$ cat src/rtl/serial_ctrl_pkg.sv
// Shared definitions for the serial controller family: FSM state
// encoding and a helper to size bit counters.
package serial_ctrl_pkg;

  // State encoding shared by all serial controllers
  localparam logic [1:0] SC_IDLE = 2'd0;
  localparam logic [1:0] SC_RUN  = 2'd1;
  localparam logic [1:0] SC_DONE = 2'd2;

  typedef enum logic [1:0] {
    ST_IDLE = SC_IDLE,
    ST_RUN  = SC_RUN,
    ST_DONE = SC_DONE
  } sc_state_e;

  // Width of a counter that indexes bits 0..w-1 (ceil(log2(w)), at least 1)
  function automatic int unsigned cnt_width(input int unsigned w);
    return (w < 2) ? 1 : $clog2(w);
  endfunction

endpackage

$ cat src/rtl/serial_adder_ctrl_bit_full_adder.sv
// One-bit full adder built from two half-add stages and a carry OR.
// Purely combinational; the serial controller owns all state.
module bit_full_adder (
  input  logic a,
  input  logic b,
  input  logic c,
  output logic s,
  output logic co
);

  logic p;   // first half-add sum (propagate)
  logic g1;  // first half-add carry (generate)
  logic g2;  // second half-add carry

  // First half-add stage on the operand bits
  assign p  = a ^ b;
  assign g1 = a & b;

  // Second half-add stage folds in the incoming carry
  assign s  = p ^ c;
  assign g2 = p & c;

  // Either stage may produce the outgoing carry, never both
  assign co = g1 | g2;

endmodule

$ cat src/rtl/serial_adder_ctrl.sv
// Bit-serial adder controller: computes OpA+OpB+CarryIn one bit per
// cycle, LSB first, and pulses Done when the result is ready.
// Optional feature: define SERIAL_ADDER_CTRL_OVF_EN to add the signed
// Overflow output.
module serial_adder_ctrl
  import serial_ctrl_pkg::*;
#(
  parameter int WIDTH = 8
) (
  input  logic             Clk,
  input  logic             Rst_n,
  input  logic             Start,
  input  logic [WIDTH-1:0] OpA,
  input  logic [WIDTH-1:0] OpB,
  input  logic             CarryIn,
  output logic             Busy,
  output logic             Done,
  output logic [WIDTH-1:0] Sum,
  output logic             CarryOut
`ifdef SERIAL_ADDER_CTRL_OVF_EN
  ,
  output logic             Overflow
`endif
);

  localparam int unsigned CW = cnt_width(WIDTH);
  localparam logic [CW-1:0] LAST_BIT = CW'(WIDTH - 1);

  sc_state_e        state_reg;
  logic [WIDTH-1:0] a_reg;      // operand A, shifted right each RUN cycle
  logic [WIDTH-1:0] b_reg;      // operand B, shifted right each RUN cycle
  logic             carry_reg;  // running carry between bit steps
  logic [CW-1:0]    cnt_reg;    // index of the bit being processed
  logic [WIDTH-1:0] sum_reg;
  logic             cout_reg;
  logic             done_reg;

  logic             sum_bit;
  logic             carry_next;

  // Single-bit add step on the current LSBs and the running carry
  bit_full_adder u_fa (
    .a  (a_reg[0]),
    .b  (b_reg[0]),
    .c  (carry_reg),
    .s  (sum_bit),
    .co (carry_next)
  );

`ifdef SERIAL_ADDER_CTRL_OVF_EN
  logic ovf_reg;

  // Signed overflow: carry into the MSB differs from carry out of it.
  // Tracks every step; the value after the last bit is the result.
  always_ff @(posedge Clk) begin
    if (!Rst_n) begin
      ovf_reg <= 1'b0;
    end else if (state_reg == ST_IDLE && Start) begin
      ovf_reg <= 1'b0;
    end else if (state_reg == ST_RUN) begin
      ovf_reg <= carry_reg ^ carry_next;
    end
  end

  assign Overflow = ovf_reg;
`endif

  // Control FSM together with operand, carry, counter and result registers
  always_ff @(posedge Clk) begin
    if (!Rst_n) begin
      state_reg <= ST_IDLE;
      a_reg     <= '0;
      b_reg     <= '0;
      carry_reg <= 1'b0;
      cnt_reg   <= '0;
      sum_reg   <= '0;
      cout_reg  <= 1'b0;
      done_reg  <= 1'b0;
    end else begin
      done_reg <= 1'b0;
      case (state_reg)
        ST_IDLE: begin
          if (Start) begin
            a_reg     <= OpA;
            b_reg     <= OpB;
            carry_reg <= CarryIn;
            cnt_reg   <= '0;
            sum_reg   <= '0;
            cout_reg  <= 1'b0;
            state_reg <= ST_RUN;
          end
        end
        ST_RUN: begin
          // New sum bit enters at the MSB so bit 0 lands at Sum[0] last
          sum_reg   <= {sum_bit, sum_reg[WIDTH-1:1]};
          a_reg     <= {1'b0, a_reg[WIDTH-1:1]};
          b_reg     <= {1'b0, b_reg[WIDTH-1:1]};
          carry_reg <= carry_next;
          cout_reg  <= carry_next;
          if (cnt_reg == LAST_BIT) begin
            state_reg <= ST_DONE;
          end else begin
            cnt_reg <= cnt_reg + 1'b1;
          end
        end
        ST_DONE: begin
          // Result is already stable; announce it as we return to idle
          done_reg  <= 1'b1;
          state_reg <= ST_IDLE;
        end
        default: begin
          state_reg <= ST_IDLE;
        end
      endcase
    end
  end

  assign Busy     = (state_reg != ST_IDLE);
  assign Done     = done_reg;
  assign Sum      = sum_reg;
  assign CarryOut = cout_reg;

endmodule

$ cat config.mk
export PLATFORM = asap7
export DESIGN_NAME = serial_adder_ctrl
export DESIGN_NICKNAME = d
export VERILOG_FILES = /design/src/rtl/serial_ctrl_pkg.sv /design/src/rtl/serial_adder_ctrl_bit_full_adder.sv /design/src/rtl/serial_adder_ctrl.sv
export SDC_FILE = /design/constraint.sdc
export NUM_CORES = 1
export LEC_CHECK = 0
export BUFFER_PORTS_ARGS = -buffer_cell BUFx2_ASAP7_75t_R
export CAP_MARGIN = 0
export CORE_UTILIZATION = 25
export CORNER = BC
export DETAILED_ROUTE_END_ITERATION = 10
export GPL_TIMING_DRIVEN = 0
export PLACE_DENSITY = 0.42
export RECOVER_POWER = 100
export SLEW_MARGIN = 20
export SYNTH_ARGS = -nofsm -noshare
export SYNTH_HDL_FRONTEND = slang
export SYNTH_SLANG_ARGS = --single-unit
$ cat constraint.sdc
# times in ps, capacitances in fF
create_clock -name Clk -period 145 [get_ports Clk]
set_input_delay 29 -clock Clk [delete_from_list [all_inputs] [get_ports Clk]]
set_output_delay 29 -clock Clk [all_outputs]
set_load 1 [all_outputs]
==> results of run 1 <==
-- layout make-up --
type | count | area (um^2) | area share (%)
buffer | 10 | 1.385 | 5.045
timing repair buffer | 40 | 3.208 | 11.68
sequential | 32 | 9.331 | 33.99
multi-input combinational | 84 | 10.22 | 37.23
inverter | 20 | 0.9623 | 3.505
clock buffer | 5 | 0.3645 | 1.328
tap | 68 | 1.983 | 7.223
-- metal layers --
metal  vias up  GRT usage, %
M1         600             -
M4          19         2.120
M7           -             0
M3          54         8.206
M6           0             0
M5           0         1.399
M2         781         9.296
-- power by group --
part	switching, mW	internal [mW]
Combinational	0.0665	0.0674
Sequential	0.0128	0.353
Clock	0.104	0.0469
Total	0.183	0.467
-- cell families (layout without fill, tap and decap cells) --
logic type	Yosys count	count (layout)	synth area share (%)
compound gates	50	50	31.97
simple gates	33	33	14.27
flops	32	32	43.07
buf+inv	31	75	9.758
fa+ha+maj	1	1	0.9421
-- critical path, stage by stage (launching register included) --
cell and delay [ps]:
DFFHQNx1 41, BUFx6f 17, INVx6 7, OA21x2 24, BUFx12f 17, OA21x2 14
AOI221x1 11
-- how the worst min path moves through the flow --
stage | cells past startpoint | slack [ps] | to
5_1_grt | 3 | 8 | a_reg[5]$_SDFFE_PN0P_
3_3_place_gp | 1 | 35 | Sum[0]$_SDFFE_PN0P_
4_1_cts | 3 | 9 | a_reg[4]$_SDFFE_PN0P_
6_report | 3 | 10 | b_reg[1]$_SDFFE_PN0P_
3_5_place_dp | 1 | 36 | Sum[0]$_SDFFE_PN0P_
2_1_floorplan | 1 | 35 | Sum[0]$_SDFFE_PN0P_
-- Yosys cell counts --
library cell  number  share of area [%]
OA211x2            2                1.1
NAND2x1           15                6.1
BUFx2              6                2.0
AND3x1             2               0.81
INVx2              1               0.27
NOR3x1             1               0.74
INVx1             18                3.6
AND4x1             4                1.9
AND2x2             2               0.81
AOI221x1          13                 12
AOI211x1           1               0.81
AO21x1             2               0.81
OR3x1              3                1.2
BUFx12f            1                1.2
OA21x2            21                9.9
OR4x1              1               0.47
BUFx3              2               0.81
AOI21x1            1               0.54
NOR2x1             4                1.6
BUFx6f             2                1.3
NAND2x2            1               0.67
FAx1               1               0.94
OAI21x1            1               0.54
INVx5              1               0.47
DFFHQNx1          32                 43
OAI22x1            9                6.1
-- timing repair --
item / in CTS / in global routing
setup buffers: 10 / 1
resized for setup: 11 / 5
hold buffers: 0 / 0
cloned: 0 / 0
setup endpoints to repair: 29 / 30
endpoints found under the hold margin: 0 / 0
pin swaps: 2 / 3
==> run summary, run 1 <==
======================================================================================
Post-route setup TNS                                                         -10.09 ps
Antenna diode count                                                                  0
Full die area                                                               127.9 um^2
Max-cap violations                                                                   0
M3 Routed Length                                                                190 um
CTS Buffer Depth                                                                     2
Core area                                                                   84.77 um^2
Post-synthesis sequential area ratio                                            43.07%
Vias in the first global route                                                    1508
Capturing element type of the critical path                                   register
Leading cell types in the layout, fill and taps excluded                  34 x BUFx2, 32 x DFFHQNx1, 21 x OA21x2, 18 x INVx1, 15 x NAND2x1
Net Count, Synth                                                                   168
Via-per-instance ratio                                                           5.614
Number of non-filler instances in the completed layout                             259
Placed standard-cell area                                                   25.78 um^2
Clock latency at the later pin of the worst-skew pair                            36 ps
Number of vias in the routed layout                                               1454
Arrival @ worst endpoint                                                        171 ps
Final design utilization                                                        32.39%
Least setup slack across all paths after layout                              -1.836 ps
Yosys Warn Count                                                                     1
Summed instance area of the synthesized netlist                             21.67 um^2
End of the critical path                                                  a_reg[6]$_SDFFE_PN0P_
Critical path peak fanout                                                           10
Layout Nets                                                                        214
Critical path launch point type                                               register
DP Wirelength                                                                 304.4 um
Tightest Hold Check Type                                                     in -> reg
Dpl cells                                                                          244
Critical Setup Path Class                                                   reg -> reg
Unrepaired setup endpoints after global routing                                   true
Cell count after synthesis                                                         147
WL M2                                                                           179 um
Number of max-slew violations in the final report                                    0
Synthesized area per cell                                                  0.1474 um^2
Worst slack at placement                                                     -14.50 ps
M4 WL                                                                            30 um
Reg2Reg Depth                                                                        6
I/O pin cnt                                                                         31
First-pass DRT Iterations                                                            2
Failing checks                                                            setup timing
Reg2Reg Launch Point                                                      state_reg[0]$_SDFFE_PN0P_
Fraction of final layout cells sized beyond drive strength 1                    43.46%
Number of H-tree levels                                                              2
Uppermost signal routing layer after detailed routing                               M5
Leading cell type in the layout, fill and taps excluded                          BUFx2
Leak Pwr                                                                      15.33 nW
Gr ovfl total                                                                        0
Slew of the pin with the lowest slew margin                                   45.70 ps
Outcome                                                                   finished with violations
Total wirelength of the detailed-routed design                                  415 um
R2R Path End                                                              a_reg[6]$_SDFFE_PN0P_
Final Cycle Share                                                               101.3%
Crit. Startpoint                                                          state_reg[0]$_SDFFE_PN0P_
F_max                                                                         6810 MHz
Critical path required time                                                     169 ps
Number of placement rows                                                            34
Root buffer cell                                                                 BUFx2
Final design instance area without fill                                     27.45 um^2
Buffers added on ports                                                              29
Clock transition at the registers of the reported paths                          20 ps
Power density cells                                                       23690 mW/mm^2
Number of sinks on the clock net                                                    32
Routability congestion estimate from global placement                           0.5127
Maximum number of pins on one net before global-route repair                        11
DRC Markers                                                                          0
Number of inserted filler cells in the final layout                                423
Number of DRC markers after the initial detailed-route iteration                    40
Number of nets still failing antenna checks after routing                            0
Worst setup skew after layout                                                 2.514 ps
Final-report setup violation count                                                   7
Starting utilization of the core area                                           25.56%
Synth-to-Final Area Change                                                      26.72%
Clock tree from TritonCTS                                                         done
First-pass GRT wire length                                                      685 um
Routed wirelength normalized by instance count                                1.602 um
Number of distinct standard cells referenced by the synthesized netlist             26
Final total power                                                             650.4 uW
Final Hold Viols                                                                     0
Setup slack on the worst flop-to-flop path                                       -2 ps
Highest ir drop seen on vdd                                                   5.151 mV
Time the worst path needs with I/O delays and setup                           146.8 ps
Worst max-slew margin expressed relative to the limit                           85.72%
FF+latch count, synth                                                               32
Chip Width                                                                    11.31 um
Total track usage                                                               4.280%
Worst Hold Margin                                                             10.24 ps
Inserted Clock Buffers                                                               5
Origin of the worst min-delay path                                              OpB[1]
Die Ht                                                                        11.31 um
======================================================================================
Note: power is estimated with default switching activity, not from simulation.
==> run 2, diff against run 1 <==
ABC_CLOCK_PERIOD_IN_PS = 145   (was default)
SYNTH_HIERARCHICAL = 1   (was default)
SYNTH_MINIMUM_KEEP_SIZE = 0   (was default)
==> run 2 against run 1 <==
Against the previous run:
- the flow still finishes with violations (setup timing)
- final cell count increased by 3.9%
- sequential share of layout area is 2.1 points lower
- synthesized area increased by 0.47%
- first-iteration DRC count shrank 40%
- synthesized cell count up 0.68%
- critical path type unchanged
- critical endpoint is now cnt_reg[0]$_SDFFE_PN0P_
- largest cell class unchanged
- largest power group unchanged
- highest routed layer unchanged
==> run summary, run 2 <==
======================================================================================
Outcome                                                                   finished with violations   unchanged
Failing checks                                                            setup timing   unchanged
Origin of the worst min-delay path                                              OpB[2]   was OpB[1]
Via-per-instance ratio                                                           5.535   was 5.614
P_int                                                                         587.0 uW   was 467.2 uW
Critical path peak fanout                                                            6   was 10
Primary FF master, synth                                                      DFFHQNx1   unchanged
Chip Width                                                                    11.33 um   was 11.31 um
Number of sinks on the clock net                                                    32   unchanged
Fraction of final layout cells sized beyond drive strength 1                    51.74%   was 43.46%
Least setup slack across all paths after layout                              -3.842 ps   was -1.836 ps
Clock power frac                                                                 34.6%   was 23.2%
Vias in the first global route                                                    1551   was 1508
Cell count after synthesis                                                         148   was 147
Largest stage delay, worst path                                                  40 ps   was 41 ps
Number of distinct standard cells referenced by the synthesized netlist             29   was 26
Crit path buf inv count                                                              1   was 3
Total track usage                                                               4.289%   was 4.280%
Highest ir drop seen on vdd                                                   4.524 mV   was 5.151 mV
Root buffer cell                                                                 BUFx2   unchanged
Seq pwr share                                                                    45.8%   was 56.2%
List of cells traversed by the critical path                              BUFx6f, OR4x1, OA211x2, OA21x2, NOR2x1   was BUFx6f, INVx6, OA21x2, BUFx12f, OA21x2, AOI221x1
F_max                                                                         6719 MHz   was 6810 MHz
Final Hold Viols                                                                     0   unchanged
Number of non-filler instances in the completed layout                             269   was 259
Core area                                                                   85.26 um^2   was 84.77 um^2
Worst slack at placement                                                     -11.25 ps   was -14.50 ps
Net Count, Synth                                                                   169   was 168
Dpl cells                                                                          245   was 244
Max-cap violations                                                                   0   unchanged
Buffers added on ports                                                              29   unchanged
Synth cell count leaders                                                  32 x DFFHQNx1, 22 x OA21x2, 18 x INVx1   was 32 x DFFHQNx1, 21 x OA21x2, 18 x INVx1
Final design utilization                                                        34.32%   was 32.39%
Arrival @ worst endpoint                                                        178 ps   was 171 ps
Library cell occupying the most area in the post-synthesis netlist            DFFHQNx1   unchanged
Number of DRC markers after the initial detailed-route iteration                    24   was 40
Post-synthesis sequential area ratio                                            42.87%   was 43.07%
DP Wirelength                                                                   306 um   was 304.4 um
Number of placement rows                                                            34   unchanged
Yosys Warn Count                                                                    33   was 1
Final Cycle Share                                                               102.6%   was 101.3%
Inserted Clock Buffers                                                               5   unchanged
First-pass GRT wire length                                                      678 um   was 685 um
Top cells by area in the synthesized netlist                              DFFHQNx1 43%, AOI221x1 12%, OA21x2 10%   was DFFHQNx1 43%, AOI221x1 12%, OA21x2 9.9%
Critical path launch point type                                               register   unchanged
Final total power                                                             795.3 uW   was 650.4 uW
Power density cells                                                       27180 mW/mm^2   was 23690 mW/mm^2
Clock tree from TritonCTS                                                         done   unchanged
Cell with the largest stage delay on the worst path                           DFFHQNx1   unchanged
Number of vias in the routed layout                                               1489   was 1454
Time the worst path needs with I/O delays and setup                           148.8 ps   was 146.8 ps
Die Ht                                                                        11.33 um   was 11.31 um
Setup slack on the worst flop-to-flop path                                       -4 ps   was -2 ps
Final-report setup violation count                                                   7   unchanged
Starting utilization of the core area                                           25.53%   was 25.56%
Synth-to-Final Area Change                                                      34.43%   was 26.72%
Slew of the pin with the lowest slew margin                                   48.80 ps   was 45.70 ps
I/O pin cnt                                                                         31   unchanged
FF+latch count, synth                                                               32   unchanged
Number of inserted filler cells in the final layout                                413   was 423
Maximum number of pins on one net before global-route repair                        11   unchanged
Worst max-slew margin expressed relative to the limit                           84.75%   was 85.72%
Crit. Startpoint                                                          state_reg[0]$_SDFFE_PN0P_   unchanged
Gate power share                                                                 19.6%   was 20.6%
Number of H-tree levels                                                              2   unchanged
Routability congestion estimate from global placement                           0.5251   was 0.5127
Routed wirelength normalized by instance count                                1.591 um   was 1.602 um
Leak Pwr                                                                      17.49 nW   was 15.33 nW
Clock latency at the later pin of the worst-skew pair                            38 ps   was 36 ps
Leading cell types in the layout, fill and taps excluded                  35 x BUFx2, 32 x DFFHQNx1, 22 x OA21x2, 18 x INVx1, 14 x BUFx3   was 34 x BUFx2, 32 x DFFHQNx1, 21 x OA21x2, 18 x INVx1, 15 x NAND2x1
Switching Fraction                                                              26.18%   was 28.17%
Most numerous cell in the Yosys netlist                                       DFFHQNx1   unchanged
Antenna diode count                                                                  0   unchanged
Reg2Reg Launch Point                                                      state_reg[0]$_SDFFE_PN0P_   unchanged
Clock transition at the registers of the reported paths                          25 ps   was 20 ps
First-pass DRT Iterations                                                            4   was 2
Post-route setup TNS                                                         -8.924 ps   was -10.09 ps
Sw Pwr                                                                        208.2 uW   was 183.2 uW
Critical path required time                                                     174 ps   was 169 ps
Share of Yosys cell area claimed by the top area cell type                      42.87%   was 43.07%
Layout Nets                                                                        221   was 214
Summed instance area of the synthesized netlist                             21.77 um^2   was 21.67 um^2
Hold Buf Count CTS                                                                   0   unchanged
Tightest Hold Check Type                                                     in -> reg   unchanged
Unrepaired setup endpoints after global routing                                   true   unchanged
Total wirelength of the detailed-routed design                                  428 um   was 415 um
Synthesized area per cell                                                  0.1471 um^2   was 0.1474 um^2
Critical Setup Path Class                                                   reg -> reg   unchanged
Gr ovfl total                                                                        0   unchanged
DRC Markers                                                                          0   unchanged
CTS Buffer Depth                                                                     2   unchanged
Number of max-slew violations in the final report                                    0   unchanged
Full die area                                                               128.4 um^2   was 127.9 um^2
Number of nets still failing antenna checks after routing                            0   unchanged
Leading cell type in the layout, fill and taps excluded                          BUFx2   unchanged
Kind of cell with the highest combined delay on the critical path         compound AO/OA/AOI/OAI gates   unchanged
Worst setup skew after layout                                                 3.656 ps   was 2.514 ps
Fraction of registers with async set or reset after synthesis                       0%   unchanged
Capturing element type of the critical path                                   register   unchanged
======================================================================================
-- run 2: area by class of cell --
class	count	area [um^2]	share of cell area (%)
Buffer	10	1.356	4.634
Clock buffer	8	0.9477	3.239
Inverter	22	1.108	3.787
Multi-Input combinational cell	84	10.70	36.57
Sequential cell	32	9.331	31.89
Tap cell	68	1.983	6.776
Timing Repair Buffer	45	3.835	13.10
-- run 2: what timing repair did --
| item | CTS | global route |
|---|---|---|
| endpoints found under the hold margin | 0 | 0 |
| endpoints found under the setup margin | 26 | 32 |
| resized for setup | 5 | 15 |
| gates cloned | 1 | 2 |
| pin swaps | 1 | 18 |
| setup buffers | 7 | 6 |
-- run 2: worst register-to-register path, stage by stage, from the launching register on --
cell      delay (ps)
DFFHQNx1          40
BUFx6f            18
OR4x1             25
OA211x2           31
OA21x2            19
NOR2x1             7
-- run 2: path summary, 6_finish.rpt --
| path | end | cells after the start |
|---|---|---|
| worst max register to register | cnt_reg[0]$_SDFFE_PN0P_ | 5 |
| worst max-delay path | cnt_reg[0]$_SDFFE_PN0P_ | 5 |
| worst min register to register | Sum[0]$_SDFFE_PN0P_ | 1 |
| worst min-delay path | b_reg[2]$_SDFFE_PN0P_ | 3 |
-- run 2: cell families (layout without fill, tap and decap cells) --
family                   count (synthesis)  after routing  synth area share, %
buffers and inverters                   32             85                10.38
flip-flops                              32             32                42.87
AO/OA/AOI/OAI                           50             50                31.48
AND/OR/NAND/NOR                         33             33                14.33
adder cells (fa/ha/maj)                  1              1               0.9377
-- run 2: through the flow --
step / hold WS [ps] / cell area, um^2
final: 4.890 / 29.26
after detailed placement: 35.73 / 25.86
after global routing: 3.291 / 29.26
after global placement: 35.58 / 25.86
after CTS: 6.793 / 27.83
after floorplan: 34.62 / 21.77
-- run 2: power groups by stage --
stage | combinational (mW) | sequential [mW] | clock [mW]
after floorplan | 0.103 | 0.376 | 0
after global placement | 0.127 | 0.378 | 0
after detailed placement | 0.128 | 0.378 | 0
after CTS | 0.139 | 0.365 | 0.279
after global routing | 0.163 | 0.365 | 0.289
final | 0.156 | 0.364 | 0.275
-- run 2: metal layers --
layer,GRT usage [%],vias to the layer above,wire (um)
M3,8.957,57,218
M1,-,616,-
M2,7.650,795,153
M4,2.441,21,33
M7,0,-,0
M5,1.932,0,23
M6,0,0,0
==> run 3, diff against run 2 <==
TNS_END_PERCENT = 20   (was default)
==> run 3 against run 2 <==
Against the previous run:
- the flow still finishes with violations (setup timing)
- register-to-register slack about the same
- global-route usage hardly changed
- clock power is essentially flat
- worst hold slack improved by 2.2 ps
- first-iteration DRC count rose by 33%
- via count fell by 3.2%
- final area is 4.3% lower
- critical path depth increased by 1
- critical path type unchanged
==> run summary, run 3 (synthesis results as in run 2) <==
================================================================================
Crit. Startpoint                                                    state_reg[0]$_SDFFE_PN0P_   unchanged
Antenna diode count                                                            0   unchanged
Final Hold Viols                                                               0   unchanged
Leading cell type in the layout, fill and taps excluded                    BUFx2   unchanged
Root buffer cell                                                           BUFx2   unchanged
Capturing element type of the critical path                             register   unchanged
Reg2Reg Launch Point                                                state_reg[0]$_SDFFE_PN0P_   unchanged
Tightest Hold Check Type                                               in -> reg   unchanged
Leading cell types in the layout, fill and taps excluded            35 x BUFx2, 32 x DFFHQNx1, 22 x OA21x2, 17 x INVx1   was 35 x BUFx2, 32 x DFFHQNx1, 22 x OA21x2, 18 x INVx1, 14 x BUFx3
Routability congestion estimate from global placement                     0.5260   was 0.5251
Hold Buf Count CTS                                                             0   unchanged
Final design utilization                                                  32.85%   was 34.32%
Worst setup skew after layout                                           3.820 ps   was 3.656 ps
Via-per-instance ratio                                                     5.521   was 5.535
Core area                                                             85.26 um^2   unchanged
Clock transition at the registers of the reported paths                    25 ps   about the same
Critical path required time                                               170 ps   was 174 ps
Final Cycle Share                                                         102.2%   was 102.6%
Number of non-filler instances in the completed layout                       261   was 269
Routed wirelength normalized by instance count                          1.640 um   was 1.591 um
Full die area                                                         128.4 um^2   unchanged
Starting utilization of the core area                                     25.53%   unchanged
Critical Setup Path Class                                             reg -> reg   unchanged
Final design instance area without fill                               28.01 um^2   was 29.26 um^2
Power density cells                                                 28020 mW/mm^2   was 27180 mW/mm^2
Number of DRC markers after the initial detailed-route iteration              32   was 24
Final total power                                                       784.8 uW   was 795.3 uW
Sw Pwr                                                                  206.8 uW   was 208.2 uW
Number of sinks on the clock net                                              32   unchanged
I/O pin cnt                                                                   31   unchanged
Clock tree from TritonCTS                                                   done   unchanged
Outcome                                                             finished with violations   unchanged
Slew of the pin with the lowest slew margin                             49.57 ps   was 48.80 ps
Number of H-tree levels                                                        2   unchanged
Total wirelength of the detailed-routed design                            428 um   unchanged
Unrepaired setup endpoints after global routing                             true   unchanged
Max-cap violations                                                             0   unchanged
First-pass DRT Iterations                                                      2   was 4
Total track usage                                                         4.310%   was 4.289%
Buffers added on ports                                                        29   unchanged
Clock latency at the later pin of the worst-skew pair                      38 ps   about the same
Inserted Clock Buffers                                                         5   unchanged
Number of placement rows                                                      34   unchanged
Kind of cell with the highest combined delay on the critical path   compound AO/OA/AOI/OAI gates   unchanged
P_int                                                                   578.0 uW   was 587.0 uW
End of the critical path                                            b_reg[6]$_SDFFE_PN0P_   was cnt_reg[0]$_SDFFE_PN0P_
Seq pwr share                                                              46.5%   was 45.8%
Switching Fraction                                                        26.35%   was 26.18%
DRC Markers                                                                    0   unchanged
Critical path peak fanout                                                     10   was 6
R2R Path End                                                        b_reg[6]$_SDFFE_PN0P_   was cnt_reg[0]$_SDFFE_PN0P_
Failing checks                                                      setup timing   unchanged
Highest ir drop seen on vdd                                             4.197 mV   was 4.524 mV
Gr ovfl total                                                                  0   unchanged
Least setup slack across all paths after layout                        -3.164 ps   was -3.842 ps
Vias in the first global route                                              1521   was 1551
Cell with the largest stage delay on the worst path                     DFFHQNx1   unchanged
Chip Width                                                              11.33 um   unchanged
Number of nets still failing antenna checks after routing                      0   unchanged
DP Wirelength                                                           307.6 um   was 306 um
Number of inserted filler cells in the final layout                          420   was 413
Synth-to-Final Area Change                                                28.67%   was 34.43%
Clock power frac                                                           35.5%   was 34.6%
Die Ht                                                                  11.33 um   unchanged
Fraction of final layout cells sized beyond drive strength 1              46.63%   was 51.74%
Time the worst path needs with I/O delays and setup                     148.2 ps   was 148.8 ps
Cell count along the critical path                                             6   was 5
First-pass GRT wire length                                                687 um   was 678 um
Setup slack on the worst flop-to-flop path                                 -3 ps   was -4 ps
Final-report setup violation count                                             8   was 7
Largest stage delay, worst path                                            42 ps   was 40 ps
Reg2Reg Depth                                                                  6   was 5
Worst max-slew margin expressed relative to the limit                     84.51%   was 84.75%
Critical path launch point type                                         register   unchanged
CTS Buffer Depth                                                               2   unchanged
Dpl cells                                                                    245   unchanged
Layout Nets                                                                  213   was 221
Gate power share                                                           18.0%   was 19.6%
Crit path buf inv count                                                        3   was 1
Maximum number of pins on one net before global-route repair                  11   unchanged
Worst slack at placement                                               -12.30 ps   was -11.25 ps
F_max                                                                   6749 MHz   was 6719 MHz
Arrival @ worst endpoint                                                  173 ps   was 178 ps
Number of vias in the routed layout                                         1441   was 1489
Placed standard-cell area                                             25.86 um^2   unchanged
List of cells traversed by the critical path                        BUFx6f, INVx6, OA21x2, BUFx6f, OA21x2, AOI221x1   was BUFx6f, OR4x1, OA211x2, OA21x2, NOR2x1
Leak Pwr                                                                15.84 nW   was 17.49 nW
Number of max-slew violations in the final report                              0   unchanged
================================================================================
-- run 3: worst min path at each step --
stage	startpoint	end	slack [ps]	cells past startpoint
after floorplan	Sum[0]$_SDFFE_PN0P_	Sum[0]$_SDFFE_PN0P_	35	1
after global placement	Sum[0]$_SDFFE_PN0P_	Sum[0]$_SDFFE_PN0P_	36	1
after detailed placement	Sum[0]$_SDFFE_PN0P_	Sum[0]$_SDFFE_PN0P_	36	1
after CTS	OpB[2]	b_reg[2]$_SDFFE_PN0P_	7	3
after global routing	OpB[4]	b_reg[4]$_SDFFE_PN0P_	6	3
final	OpB[2]	b_reg[2]$_SDFFE_PN0P_	7	3
-- run 3: area by class of cell --
type	count	area (um^2)	area share [%]
buffer	10	1.414	5.049
inverter	22	1.137	4.060
tap	68	1.983	7.080
sequential	32	9.331	33.32
multi-input combinational	84	10.29	36.75
timing repair buffer	37	2.901	10.36
clock buffer	8	0.9477	3.384
-- run 3: power groups by stage --
stage	clock [mW]	combinational, mW	sequential (mW)
floorplan	0	0.103	0.376
global placement	0	0.127	0.378
detailed placement	0	0.129	0.378
CTS	0.279	0.139	0.365
global route	0.290	0.148	0.366
finish	0.278	0.142	0.365
-- run 3: routing by layer --
| layer | vias up | routed length, um | global-route usage [%] |
|---|---|---|---|
| M7 | - | 0 | 0 |
| M6 | 0 | 0 | 0 |
| M5 | 0 | 21 | 2.099 |
| M4 | 23 | 26 | 1.799 |
| M3 | 48 | 215 | 9.080 |
| M2 | 770 | 164 | 8.047 |
| M1 | 600 | - | - |
-- run 3: worst reg2reg max path, stage by stage, from the launching register on --
cell and delay (ps):
DFFHQNx1 42, BUFx6f 17, INVx6 9, OA21x2 22, BUFx6f 17, OA21x2 16, AOI221x1 11
-- run 3: stage by stage --
stage	setup TNS, ps	hold slack [ps]
finish	-14.86	7.123
global route	-90.07	5.524
CTS	-31.22	7.346
detailed placement	-173.6	35.90
global placement	-149.3	35.58
floorplan	-3.841	34.62
-- run 3: repair_timing --
action | 4_1_cts | 5_1_grt
cloned | 1 | 0
setup endpoints to repair | 26 | 28
pin swaps | 3 | 5
resized for setup | 6 | 4
setup buffers | 6 | 1
